<file path="src/rtl/cic_pool_flatten.sv">
// cic_pool_flatten
//   Downstream stage of the CIC convolution engine. Once started, it reads
//   both Layer 0 kernel maps (IMG_W x IMG_W) from the shared result memory,
//   applies a 2x2 stride-2 max-pool, writes each pooled value to its Layer 1
//   map (L1K0/L1K1), and writes the same value to the interleaved Layer 2
//   flatten vector (L2F).
//
// Ports
//   clk       rising-edge clock
//   reset     asynchronous reset, active-low
//   start     one-cycle pulse; accepted only in IDLE
//   busy      high from the cycle after start is accepted until done
//   done      one-cycle pulse after the final write
//   crd       result-memory read enable
//   caddr_rd  read address
//   cdata_rd  read data, valid one clock after crd/caddr_rd
//   cwr       result-memory write enable
//   caddr_wr  write address
//   cdata_wr  write data
//   csel      memory select (0 none, 1 L0K0, 2 L0K1, 3 L1K0, 4 L1K1, 5 L2F)
module cic_pool_flatten #(
  parameter int DW    = 20,
  parameter int AW    = 12,
  parameter int IMG_W = 64
) (
  input  logic          clk,
  input  logic          reset,
  input  logic          start,
  output logic          busy,
  output logic          done,
  output logic          crd,
  output logic [AW-1:0] caddr_rd,
  input  logic [DW-1:0] cdata_rd,
  output logic          cwr,
  output logic [AW-1:0] caddr_wr,
  output logic [DW-1:0] cdata_wr,
  output logic [2:0]    csel
);

  localparam int POOL_W = IMG_W / 2;
  localparam int CW     = $clog2(POOL_W);

  localparam logic [2:0] SEL_NONE = 3'b000;
  localparam logic [2:0] SEL_L0K0 = 3'b001;
  localparam logic [2:0] SEL_L0K1 = 3'b010;
  localparam logic [2:0] SEL_L1K0 = 3'b011;
  localparam logic [2:0] SEL_L1K1 = 3'b100;
  localparam logic [2:0] SEL_L2F  = 3'b101;

  typedef enum logic [3:0] {
    S_IDLE,
    S_RD0,
    S_RD1,
    S_RD2,
    S_RD3,
    S_CAP,
    S_WR1,
    S_WR2,
    S_FIN
  } state_t;

  state_t          state;
  logic            kern;
  logic [CW-1:0]   py;
  logic [CW-1:0]   px;
  logic [DW-1:0]   mx;

  logic            px_last;
  logic            py_last;
  logic            all_done;
  logic [CW-1:0]   nx_px;
  logic [CW-1:0]   nx_py;
  logic            nx_kern;
  logic [AW-1:0]   base_cur;
  logic [AW-1:0]   base_nx;
  logic [AW-1:0]   wr_idx;
  logic [AW-1:0]   l2f_addr;
  logic [DW-1:0]   rd_max;

  always_comb begin
    px_last  = &px;
    py_last  = &py;
    all_done = kern & px_last & py_last;
    nx_px    = px + 1'b1;
    nx_py    = px_last ? py + 1'b1 : py;
    nx_kern  = (px_last & py_last) ? ~kern : kern;
    // Top-left of the window: (2py)*IMG_W + 2px, i.e. {py,0,px,0} since
    // IMG_W is a power of two.
    base_cur = AW'({py, 1'b0, px, 1'b0});
    base_nx  = AW'({nx_py, 1'b0, nx_px, 1'b0});
    wr_idx   = AW'({py, px});
    l2f_addr = {wr_idx[AW-2:0], kern};
    // Strict compare: on a tie the value already held is kept.
    rd_max   = (cdata_rd > mx) ? cdata_rd : mx;
  end

  // Outputs are registered and loaded together with the state they belong
  // to, so each branch sets up the next state's memory command.
  always_ff @(posedge clk or negedge reset) begin
    if (!reset) begin
      state    <= S_IDLE;
      kern     <= 1'b0;
      py       <= '0;
      px       <= '0;
      mx       <= '0;
      busy     <= 1'b0;
      done     <= 1'b0;
      crd      <= 1'b0;
      cwr      <= 1'b0;
      csel     <= SEL_NONE;
      caddr_rd <= '0;
      caddr_wr <= '0;
      cdata_wr <= '0;
    end else begin
      case (state)
        S_IDLE: begin
          if (start) begin
            state    <= S_RD0;
            busy     <= 1'b1;
            crd      <= 1'b1;
            csel     <= kern ? SEL_L0K1 : SEL_L0K0;
            caddr_rd <= base_cur;
          end
        end
        S_RD0: begin
          state    <= S_RD1;
          caddr_rd <= base_cur + AW'(1);
        end
        S_RD1: begin
          state    <= S_RD2;
          mx       <= cdata_rd;
          caddr_rd <= base_cur + AW'(IMG_W);
        end
        S_RD2: begin
          state    <= S_RD3;
          mx       <= rd_max;
          caddr_rd <= base_cur + AW'(IMG_W + 1);
        end
        S_RD3: begin
          state <= S_CAP;
          mx    <= rd_max;
          crd   <= 1'b0;
          csel  <= SEL_NONE;
        end
        S_CAP: begin
          state    <= S_WR1;
          mx       <= rd_max;
          cwr      <= 1'b1;
          csel     <= kern ? SEL_L1K1 : SEL_L1K0;
          caddr_wr <= wr_idx;
          cdata_wr <= rd_max;
        end
        S_WR1: begin
          state    <= S_WR2;
          csel     <= SEL_L2F;
          caddr_wr <= l2f_addr;
        end
        S_WR2: begin
          cwr  <= 1'b0;
          px   <= nx_px;
          py   <= nx_py;
          kern <= nx_kern;
          if (all_done) begin
            state <= S_FIN;
            done  <= 1'b1;
            busy  <= 1'b0;
            csel  <= SEL_NONE;
          end else begin
            state    <= S_RD0;
            crd      <= 1'b1;
            csel     <= nx_kern ? SEL_L0K1 : SEL_L0K0;
            caddr_rd <= base_nx;
          end
        end
        S_FIN: begin
          state    <= S_IDLE;
          done     <= 1'b0;
          caddr_rd <= '0;
          caddr_wr <= '0;
          cdata_wr <= '0;
        end
        default: state <= S_IDLE;
      endcase
    end
  end

endmodule

</file>
<file path="config.mk">
export PLATFORM = asap7
export DESIGN_NAME = cic_pool_flatten
export DESIGN_NICKNAME = d
export VERILOG_FILES = /design/src/rtl/cic_pool_flatten.sv
export SDC_FILE = /design/constraint.sdc
export NUM_CORES = 1
export LEC_CHECK = 0
export ABC_AREA = 1
export BUFFER_PORTS_ARGS = -buffer_cell BUFx2_ASAP7_75t_R
export CORE_MARGIN = 1
export CORE_UTILIZATION = 60
export CORNER = WC
export DETAILED_ROUTE_END_ITERATION = 16
export PLACE_DENSITY = 0.81
export SLEW_MARGIN = 20
export SYNTH_ARGS = -nofsm -noshare
export SYNTH_HDL_FRONTEND = slang
export SYNTH_SLANG_ARGS = --single-unit
</file>
<file path="constraint.sdc">
# times in ps, capacitances in fF
create_clock -name clk -period 550 [get_ports clk]
set_input_delay 0 -clock clk [delete_from_list [all_inputs] [get_ports clk]]
set_output_delay 0 -clock clk [all_outputs]
set_load 3 [all_outputs]
</file>
==> results.sh, run 1 <==
export IMPL_cts_sinks=85
export IMPL_slowest_delay_ps=133
export IMPL_cts_tree="built"
export IMPL_drv_cap=0
export IMPL_combPwrFrac_pct=65.1
export IMPL_rows=44
export IMPL_drt_initial_drc_count=123
export IMPL_post_route_min_period_ps=528
export IMPL_ys_top_cells_by_count="NAND2x1, INVx1, DFFASRHQNx1"
export IMPL_crit_slowest_cell="DFFASRHQNx1"
export IMPL_post_route_drc_count=0
export IMPL_overflow=0
export IMPL_drive_gt1_share_pct=28.5
export IMPL_route_m3_wl_um=935
export IMPL_antennaDiodeCount=0
export IMPL_synth_most_common_cell="NAND2x1"
export IMPL_cts_buffers=9
export IMPL_power_uw=1010
export IMPL_die_w_um=14.1
export IMPL_synth_area_top_cells="DFFASRHQNx1, NAND2x1, OAI21x1"
export IMPL_synth_seq_cells=85
export IMPL_tns_ps=0
export IMPL_finalWirelength_um=1730
export IMPL_ir_drop_uv=3300
export IMPL_yosys_warnings=1
export IMPL_crit_buf_inv=1
export IMPL_design_portCount=74
export IMPL_routed_via_density=6.56
export IMPL_internal_power_uw=532
export IMPL_m4_length_um=148
export IMPL_setup_viol=0
export IMPL_nets=902
export IMPL_post_synth_num_cell_types=35
export IMPL_syn_area_um2=87.9
export IMPL_insertion_delay_ps=95
export IMPL_areaGrowthSynthToFinish_pct=17.8
export IMPL_p_leak_uw=0.961
export IMPL_worstPathRequired_ps=608
export IMPL_critPathArrivalTime_ps=586
export IMPL_cts_buffer_depth=2
export IMPL_initial_core_util_pct=61.5
export IMPL_fin_crit_sh_pct=95.9
export IMPL_synth_async_reset_ratio_pct=100
export IMPL_vias=6374
export IMPL_firstDrtPassIters=4
export IMPL_core_um2=143
export IMPL_syn_area_per_cell_um2=0.130
export IMPL_yosys_area_top_type_share_pct=36.6
export IMPL_highest_signal_layer="M5"
export IMPL_setup_worst_path_start_class="flop"
export IMPL_path_max_fanout=19
export IMPL_ant_nets=0
export IMPL_cts_root_buffer_cell="BUFx4"
export IMPL_maxSlewHeadroom_pct=42.1
export IMPL_rsz0062_at_grt="false"
export IMPL_status="complete, no violations"
export IMPL_p_sw_share_pct=47.4
export IMPL_synth_cells=674
export IMPL_grt_max_degree=66
export IMPL_synth_top_area_cell="DFFASRHQNx1"
export IMPL_synth_ff_type="DFFASRHQNx1"
export IMPL_hold_class="in -> reg"
export IMPL_path_common_cell="NAND2x1"
export IMPL_wl_per_cell_um=1.78
export IMPL_netSwitchingPower_uw=480
export IMPL_place_congestion=0.577
export IMPL_wl_m2_um=589
export IMPL_power_frac_seq_pct=24.6
export IMPL_io_buffers=72
export IMPL_fmax_mhz=1900
export IMPL_end_kind="flop"
export IMPL_worstSetupPathType="reg -> reg"
export IMPL_dieHeight_um=14.1
export IMPL_path_delay_family="simple AND/OR/NAND/NOR gates"
export IMPL_ys_seq_area_share_pct=36.6
export IMPL_finalHoldViolations=0
export IMPL_grt_pass1_wl_um=2840
export IMPL_power_frac_clock_pct=10.3
export IMPL_htree_levels=3
export IMPL_crit_chain="XOR2x2 > NAND2x1 > NOR2x1 > NAND2x1 > NOR2x2 > NAND2x1 > OAI21x1 > BUFx6f > NAND2x1 > NAND2x1 > OAI21x1"
export IMPL_clk_pin_slew_ps=37
export IMPL_clock_skew_ps=7.05
export IMPL_postCtsSetupRepairBufs=0
export IMPL_p_per_area_mw_per_mm2=9780
export IMPL_post_dp_hpwl_um=1290
export IMPL_first_global_vias=6171
export IMPL_slew_viol_final=0
export IMPL_die_area_um2=199
export IMPL_worst_slew_pin_slew_ps=185
export IMPL_grt_usage_pct=11.1
-- layer usage --
metal / track usage (%) / vias to the layer above
M1: - / 2448
M6: 0 / 0
M5: 3.34 / 0
M4: 2.12 / 61
M7: 0 / -
M2: 23.1 / 3517
M3: 25.0 / 348
-- cell type report --
type	count	area, um2
Sequential cell	85	32.2
Fill cell	756	39.5
Clock inverter	1	0.0729
Multi-Input combinational cell	445	47.4
Clock buffer	15	2.06
Timing Repair Buffer	139	10.5
Inverter	113	4.97
Tap cell	88	2.57
Tie cell	86	3.76
-- cells in the final DEF (no fill, tap or decap), types with 18 or more instances in the layout --
| master | instances |
|---|---|
| BUFx2 | 131 |
| OAI21x1 | 64 |
| INVx1 | 111 |
| DFFASRHQNx1 | 85 |
| AO21x1 | 48 |
| AND2x2 | 18 |
| NOR2x1 | 39 |
| NAND2x2 | 23 |
| NAND2x1 | 117 |
| TIEHIx1 | 85 |
| AOI21x1 | 31 |
-- logic make-up (layout without fill, tap and decap cells) --
kind of cell,count (synthesis),count (layout),share of synthesized area [%]
xor gates and xnor gates,21,21,3.83
adders and majority gates,5,5,0.746
AOI/OAI and AO/OA,174,174,21.9
other,2,86,0.0995
and+or+nand+nor,245,245,27.4
DFF,85,85,36.6
buffers and inverters,142,268,9.33
-- sequential cells by signal, summed over array words and instances, names as in the netlist --
name      count
cdata_wr     20
mx           20
caddr_rd     12
caddr_wr     11
px            5
py            5
state         4
csel          3
busy          1
crd           1
cwr           1
done          1
kern          1
-- worst reg2reg max path, stage delays in order (launching register included) --
cell and delay (ps):
DFFASRHQNx1 133, XOR2x2 62, NAND2x1 19, NOR2x1 25, NAND2x1 32, NOR2x2 25, NAND2x1 23, OAI21x1 22
BUFx6f 47, NAND2x1 60, NAND2x1 24, OAI21x1 20
-- worst paths after layout --
kind	startpoint	to	slack (ps)	cells after the start
setup / recovery	mx[10]	cdata_wr[3]	22	11
min in group asynchronous	reset	py[3]	9	5
hold / removal	cdata_rd[14]	mx[14]	5	5
hold reg to reg	caddr_rd[0]	caddr_rd[0]	83	1
setup reg to reg	mx[10]	cdata_wr[3]	22	11
max in group asynchronous	reset	cdata_wr[4]	473	5
-- metrics by stage --
stage | instance area, um2 | hold WS [ps] | setup slack, ps | utilization, % | std cells
2_1_floorplan | 91.6 | -28.2 | 46.7 | - | 758
6_report | 104 | 4.68 | 22.3 | 72.4 | 972
3_3_place_gp | 98.8 | 59.2 | 40.0 | 69.1 | 921
5_1_grt | 104 | 2.01 | 8.03 | 72.4 | 972
3_5_place_dp | 98.8 | 62.2 | 34.7 | 69.1 | 921
4_1_cts | 104 | 1.66 | 29.6 | 72.4 | 972
-- power groups by stage --
stage / combinational (uW) / sequential, uW / clock (uW)
final: 659 / 250 / 104
after global routing: 692 / 253 / 109
after CTS: 660 / 249 / 105
after detailed placement: 654 / 253 / 0
after global placement: 643 / 252 / 0
after floorplan: 567 / 254 / 0
-- what timing repair did --
| item | 4_1_cts | 5_1_grt |
|---|---|---|
| hold buffers | 35 | 0 |
| endpoints found under the setup margin | 0 | 0 |
| hold endpoints to repair | 109 | 0 |
(Power assumes the default switching activity.)
==> run 2, diff against run 1 <==
--- a/config.mk
+++ b/config.mk
@@ -5,13 +5,13 @@
 export SDC_FILE = /design/constraint.sdc
 export NUM_CORES = 1
 export LEC_CHECK = 0
-export ABC_AREA = 1
+export ABC_AREA = 0
 export BUFFER_PORTS_ARGS = -buffer_cell BUFx2_ASAP7_75t_R
 export CORE_MARGIN = 1
-export CORE_UTILIZATION = 60
+export CORE_UTILIZATION = 58
 export CORNER = WC
 export DETAILED_ROUTE_END_ITERATION = 16
-export PLACE_DENSITY = 0.81
+export PLACE_DENSITY = 0.8
 export SLEW_MARGIN = 20
 export SYNTH_ARGS = -nofsm -noshare
 export SYNTH_HDL_FRONTEND = slang
==> run 2 against run 1 <==
Synthesized cell count decreased by 27%. Sequential power increased by 3%. Worst setup slack got worse by 9.2 ps. Synthesized area decreased by 20%. Final cell count decreased by 16%. Highest routed layer unchanged.
==> results.sh, run 2 <==
export IMPL_post_dp_hpwl_um=1010
export IMPL_synth_async_reset_ratio_pct=100
export IMPL_m4_usage_pct=3.47
export IMPL_ys_seq_area_share_pct=46.1
export IMPL_post_route_min_period_ps=537
export IMPL_top_usage_layer="M3"
export IMPL_wl_per_cell_um=1.77
export IMPL_maxSlewHeadroom_pct=41.8
export IMPL_synth_fa_ha_area_share_pct=0.375
export IMPL_end_kind="flop"
export IMPL_clock_skew_ps=6.65
export IMPL_synth_xor_area_share_pct=4.81
export IMPL_ir_drop_uv=5910
export IMPL_yosys_area_top_type_share_pct=46.1
export IMPL_design_portCount=74
export IMPL_fin_crit_sh_pct=97.6
export IMPL_p_per_area_mw_per_mm2=9310
export IMPL_yosys_warnings=1
export IMPL_synth_most_common_cell="DFFASRHQNx1"
export IMPL_hold_class="in -> reg"
export IMPL_nets=754
export IMPL_synth_comb_area_leader="compound AO/OA/AOI/OAI gates"
export IMPL_rsz0062_at_grt="false"
export IMPL_grt_use_m3_pct=23.7
export IMPL_antennaDiodeCount=0
export IMPL_finalWirelength_um=1440
export IMPL_firstDrtPassIters=4
export IMPL_post_route_drc_count=0
export IMPL_synth_top_area_cell="DFFASRHQNx1"
export IMPL_syn_area_um2=70.0
export IMPL_min_path_cells=4
export IMPL_gr_usage_m2_pct=22.6
export IMPL_synth_cells=492
export IMPL_cts_tree="built"
export IMPL_io_buffers=72
export IMPL_finalHoldViolations=0
export IMPL_drt_initial_drc_count=189
export IMPL_syn_area_per_cell_um2=0.142
export IMPL_die_w_um=13.0
export IMPL_cts_sinks=85
export IMPL_setup_worst_path_start_class="flop"
export IMPL_status="complete, no violations"
export IMPL_worst_slew_pin_slew_ps=186
export IMPL_place_congestion=0.562
export IMPL_p_leak_uw=0.843
export IMPL_synth_compound_area_share_pct=24.9
export IMPL_numPlacedInstances=729
export IMPL_synth_area_top_cells="DFFASRHQNx1, AO21x1, INVx1"
export IMPL_grt_usage_pct=10.8
export IMPL_ys_top_cells_by_count="DFFASRHQNx1, INVx1, AO21x1"
export IMPL_insertion_delay_ps=96
export IMPL_synth_ff_type="DFFASRHQNx1"
export IMPL_yosys_area_share_simple_pct=15.3
export IMPL_grt_max_degree=66
export IMPL_worstPathRequired_ps=618
export IMPL_cts_buffers=9
export IMPL_die_area_um2=169
export IMPL_final_util_pct=75.0
export IMPL_cts_buffer_depth=2
export IMPL_rr_worst_depth=8
export IMPL_grt_pass1_wl_um=2360
export IMPL_rows=40
export IMPL_overflow=0
export IMPL_critPathArrivalTime_ps=605
export IMPL_post_synth_num_cell_types=35
export IMPL_areaGrowthSynthToFinish_pct=26.4
export IMPL_setup_viol=0
export IMPL_synth_seq_cells=85
export IMPL_vias=5468
export IMPL_worstSetupPathType="reg -> reg"
export IMPL_fin_cells=816
export IMPL_clk_pin_slew_ps=42
export IMPL_drv_cap=0
export IMPL_final_common_cell="BUFx2"
export IMPL_core_um2=118
export IMPL_drive_gt1_share_pct=37.4
export IMPL_path_max_fanout=6
export IMPL_dieHeight_um=13.0
export IMPL_routed_via_density=6.70
export IMPL_initial_core_util_pct=59.4
export IMPL_reg_top3="cdata_wr (20), mx (20), caddr_rd (12)"
export IMPL_htree_levels=3
export IMPL_cts_root_buffer_cell="BUFx4"
export IMPL_slew_viol_final=0
export IMPL_fmax_mhz=1860
export IMPL_ant_nets=0
export IMPL_mostFrequentLayoutCells="BUFx2, DFFASRHQNx1, TIEHIx1"
export IMPL_first_global_vias=5124
## run 2: cell types whose count changed after synthesis, sizes merged, moves of 11 or more
cell and change:
AND3 +13, NAND3 -11, OA21 +14, OAI21 -44, OA211 +12, INV -29
AO221 +15, AOI21 -23, NAND2 -129
## run 2: kinds of logic (layout without fill, tap and decap cells)
logic type               after synthesis  after routing
buffers and inverters                112            272
flip-flops                            85             85
AND/OR/NAND/NOR                      118            118
other                                  2             86
AO/OA/AOI/OAI                        152            152
adder cells (fa/ha/maj)                2              2
XOR/XNOR                              21             21
## run 2: critical path: stages (launching register included)
cell         delay (ps)
DFFASRHQNx1          97
XNOR2x2              66
OR5x1                80
OR3x1                57
OR3x1                46
OA211x2              64
NAND2x2              27
BUFx3                37
AO21x1               32
## run 2: area by class of cell
cell class,count,area (um2)
repair buffers,172,12.9
clock buffers,10,1.12
multi-input cells,293,31.8
inverters,84,3.69
tie cells,86,3.76
fillers,574,29.4
well taps,80,2.33
flip-flops and latches,85,32.2
clock inverters,6,0.554
## run 2: per-stage QoR
stage	setup slack (ps)	TNS (ps)	total power, uW	area, um2	hold WS, ps
floorplan	-31.3	-108	639	73.8	-28.2
global placement	17.4	0	707	81.2	49.4
detailed placement	7.61	0	715	81.2	50.6
CTS	1.19	0	810	87.3	0.564
global route	0.692	0	856	88.4	2.57
finish	13.1	0	823	88.4	6.10
## run 2: timing repair
item | CTS | global route
setup buffers | 0 | 6
hold endpoints to repair | 111 | 6
hold buffers | 59 | 6
endpoints found under the setup margin | 0 | 28
## run 2: power breakdown
part | switching (uW) | leakage (uW) | internal (uW) | total [uW]
Clock | 53.0 | 0.0283 | 33.9 | 86.9
Sequential | 41.7 | 0.190 | 215 | 257
Combinational | 249 | 0.625 | 230 | 480
## run 2: path summary, 6_finish.rpt
check	start	end	slack [ps]
worst max-delay path	mx[11]	mx[15]	13
worst min-delay path	cdata_rd[2]	cdata_wr[2]	6
worst max register to register	mx[11]	mx[15]	13
worst min register to register	caddr_wr[6]	caddr_wr[6]	81
max in group asynchronous	reset	px[4]	478
min in group asynchronous	reset	cdata_wr[4]	7
## run 2: routing by layer
metal,up-vias,wire length [um]
M7,-,0
M6,0,0
M5,0,57
M4,73,150
M3,395,767
M2,2937,466
M1,2063,-
==> run 3, diff against run 2 <==
--- a/config.mk
+++ b/config.mk
@@ -7,8 +7,10 @@
 export LEC_CHECK = 0
 export ABC_AREA = 0
 export BUFFER_PORTS_ARGS = -buffer_cell BUFx2_ASAP7_75t_R
+export CELL_PAD_IN_SITES_DETAIL_PLACEMENT = 0
+export CELL_PAD_IN_SITES_GLOBAL_PLACEMENT = 2
 export CORE_MARGIN = 1
-export CORE_UTILIZATION = 58
+export CORE_UTILIZATION = 39
 export CORNER = WC
 export DETAILED_ROUTE_END_ITERATION = 16
 export PLACE_DENSITY = 0.8
==> run 3 against run 2 <==
Via count decreased by 1.7%. Final cell count increased by 2.0%. Critical path type unchanged. Cell area increased by 0.56%. First-iteration DRC count decreased by 37%. Largest cell class unchanged. Routed wire length increased by 6.2%. Flip-flop and latch count unchanged. Critical endpoint is now mx[3]. Register-to-register slack got worse by 7 ps. Total power decreased by 0.15%. Die area increased by 41%. Clock skew increased by 0.87 ps. Clock power decreased by 0.5%.
==> results.sh, run 3 (synthesis gave the netlist of run 2 again) <==
export IMPL_setup_worst_path_start_class="flop"
export IMPL_hold_slack_ps=8.24
export IMPL_worst_slew_pin_slew_ps=135
export IMPL_cts_tree="built"
export IMPL_nets=753
export IMPL_cts_root_buffer_cell="BUFx4"
export IMPL_cts_buffers=9
export IMPL_design_portCount=74
export IMPL_antennaDiodeCount=0
export IMPL_timing_rr_end="mx[3]"
export IMPL_combPwrFrac_pct=58.3
export IMPL_critPathArrivalTime_ps=611
export IMPL_reg_top3="cdata_wr (20), mx (20), caddr_rd (12)"
export IMPL_end_kind="flop"
export IMPL_slew_viol_final=0
export IMPL_initial_core_util_pct=39.6
export IMPL_wl_per_cell_um=1.84
export IMPL_final_common_cell="BUFx2"
export IMPL_path_max_fanout=12
export IMPL_regArea_um2=32.2
export IMPL_drive_gt1_share_pct=37.2
export IMPL_core_um2=176
export IMPL_post_route_drc_count=0
export IMPL_power_frac_seq_pct=31.2
export IMPL_p_sw_share_pct=41.3
export IMPL_grt_max_degree=66
export IMPL_drv_cap=0
export IMPL_place_congestion=0.536
export IMPL_finalHoldViolations=0
export IMPL_post_route_min_period_ps=543
export IMPL_post_route_worst_setup_slack_ps=6.51
export IMPL_ff2ff_setup_slack_ps=7
export IMPL_die_w_um=15.4
export IMPL_die_area_um2=237
export IMPL_grt_pass1_wl_um=2520
export IMPL_rr_worst_depth=8
export IMPL_insertion_delay_ps=96
export IMPL_routed_via_density=6.46
export IMPL_wl_m2_um=587
export IMPL_drt_initial_drc_count=119
export IMPL_internal_power_uw=482
export IMPL_firstDrtPassIters=4
export IMPL_fmax_mhz=1840
export IMPL_setup_viol=0
export IMPL_vias=5374
export IMPL_place_ws_ps=-2.97
export IMPL_netSwitchingPower_uw=339
export IMPL_num_fill_cells=1010
export IMPL_overflow=0
export IMPL_p_per_area_mw_per_mm2=9240
export IMPL_p_leak_uw=0.843
export IMPL_ir_drop_uv=1990
export IMPL_worstSetupPathType="reg -> reg"
export IMPL_mostFrequentLayoutCells="BUFx2, DFFASRHQNx1, TIEHIx1"
export IMPL_clk_pin_slew_ps=41
export IMPL_post_dp_hpwl_um=1060
export IMPL_clock_skew_ps=7.52
export IMPL_rows=49
export IMPL_hold_start="cdata_rd[1]"
export IMPL_power_frac_clock_pct=10.5
export IMPL_first_global_vias=5227
export IMPL_cts_sinks=85
export IMPL_route_m3_wl_um=784
export IMPL_areaGrowthSynthToFinish_pct=27.1
export IMPL_htree_levels=3
export IMPL_cts_buffer_depth=2
export IMPL_worstPathRequired_ps=617
export IMPL_hold_class="in -> reg"
export IMPL_worstHoldEndpoint="cdata_wr[1]"
export IMPL_maxSlewHeadroom_pct=57.7
export IMPL_power_uw=822
export IMPL_status="complete, no violations"
export IMPL_dieHeight_um=15.4
export IMPL_ant_nets=0
export IMPL_multi_input_area_um2=31.8
export IMPL_r2r_start="mx[11]"
export IMPL_m4_length_um=104
export IMPL_fin_crit_sh_pct=98.8
export IMPL_grt_usage_pct=8.09
export IMPL_finalWirelength_um=1530
export IMPL_io_buffers=72
export IMPL_min_path_cells=4
## run 3: changes by cell type in the layout (fill, tap and decap cells not counted)
| cell | delta |
|---|---|
| BUFx2 | +2 |
| BUFx5 | +1 |
| BUFx8 | +1 |
| INVx5 | -2 |
| BUFx6f | +2 |
| INVx4 | -3 |
| BUFx3 | -5 |
| INVx3 | +2 |
## run 3: routing by layer
layer,vias to the layer above,GRT usage (%)
M7,-,0
M6,0,0
M5,2,2.86
M4,56,1.92
M3,253,17.1
M2,3003,17.5
M1,2060,-
## run 3: area by class of cell
| cell class | count | share of cell area, % |
|---|---|---|
| Tap cell | 98 | 3.21 |
| Clock inverter | 3 | 0.262 |
| Inverter | 84 | 4.15 |
| Multi-Input combinational cell | 293 | 35.8 |
| Tie cell | 86 | 4.23 |
| Sequential cell | 85 | 36.2 |
| Timing Repair Buffer | 171 | 14.6 |
| Clock buffer | 12 | 1.54 |
## run 3: critical path: stages, from the launching register on
cell and delay, ps:
DFFASRHQNx1 101, XNOR2x2 67, OR5x1 79, OR3x1 57, OR3x1 47, OA211x2 64
NAND2x2 30, BUFx6f 37, AO21x1 32
## run 3: worst max-delay path by stage
stage / startpoint / endpoint / slack [ps] / depth (start not counted)
floorplan: py[0] / caddr_rd[10] / -31 / 8
global placement: mx[11] / mx[7] / 4 / 7
detailed placement: mx[11] / mx[16] / -3 / 7
CTS: mx[11] / mx[5] / 11 / 8
global route: mx[11] / mx[5] / -0.9 / 8
finish: mx[11] / mx[3] / 7 / 8
## run 3: timing repair
| action | in CTS | in global routing |
|---|---|---|
| endpoints found under the setup margin | 19 | 12 |
| endpoints found under the hold margin | 111 | 10 |
| pin swaps | 1 | 1 |
| hold buffers | 55 | 10 |
| setup buffers | 2 | 1 |
## run 3: through the flow
step | cell area (um2) | setup TNS (ps) | std cells | util, %
6_report | 88.9 | 0 | 832 | 50.4
4_1_cts | 88.1 | 0 | 821 | 49.9
3_5_place_dp | 82.1 | -31.6 | 749 | 46.5
5_1_grt | 88.9 | -2.94 | 832 | 50.4
3_3_place_gp | 82.1 | 0 | 749 | 46.5
2_1_floorplan | 73.8 | -108 | 576 | -
## run 3: power groups by stage
stage          logic, uW  registers, uW  clock network, uW
6_report             479            257               86.5
3_3_place_gp         459            260                  0
3_5_place_dp         463            261                  0
2_1_floorplan        382            257                  0
5_1_grt              506            261               92.8
4_1_cts              480            257               87.9
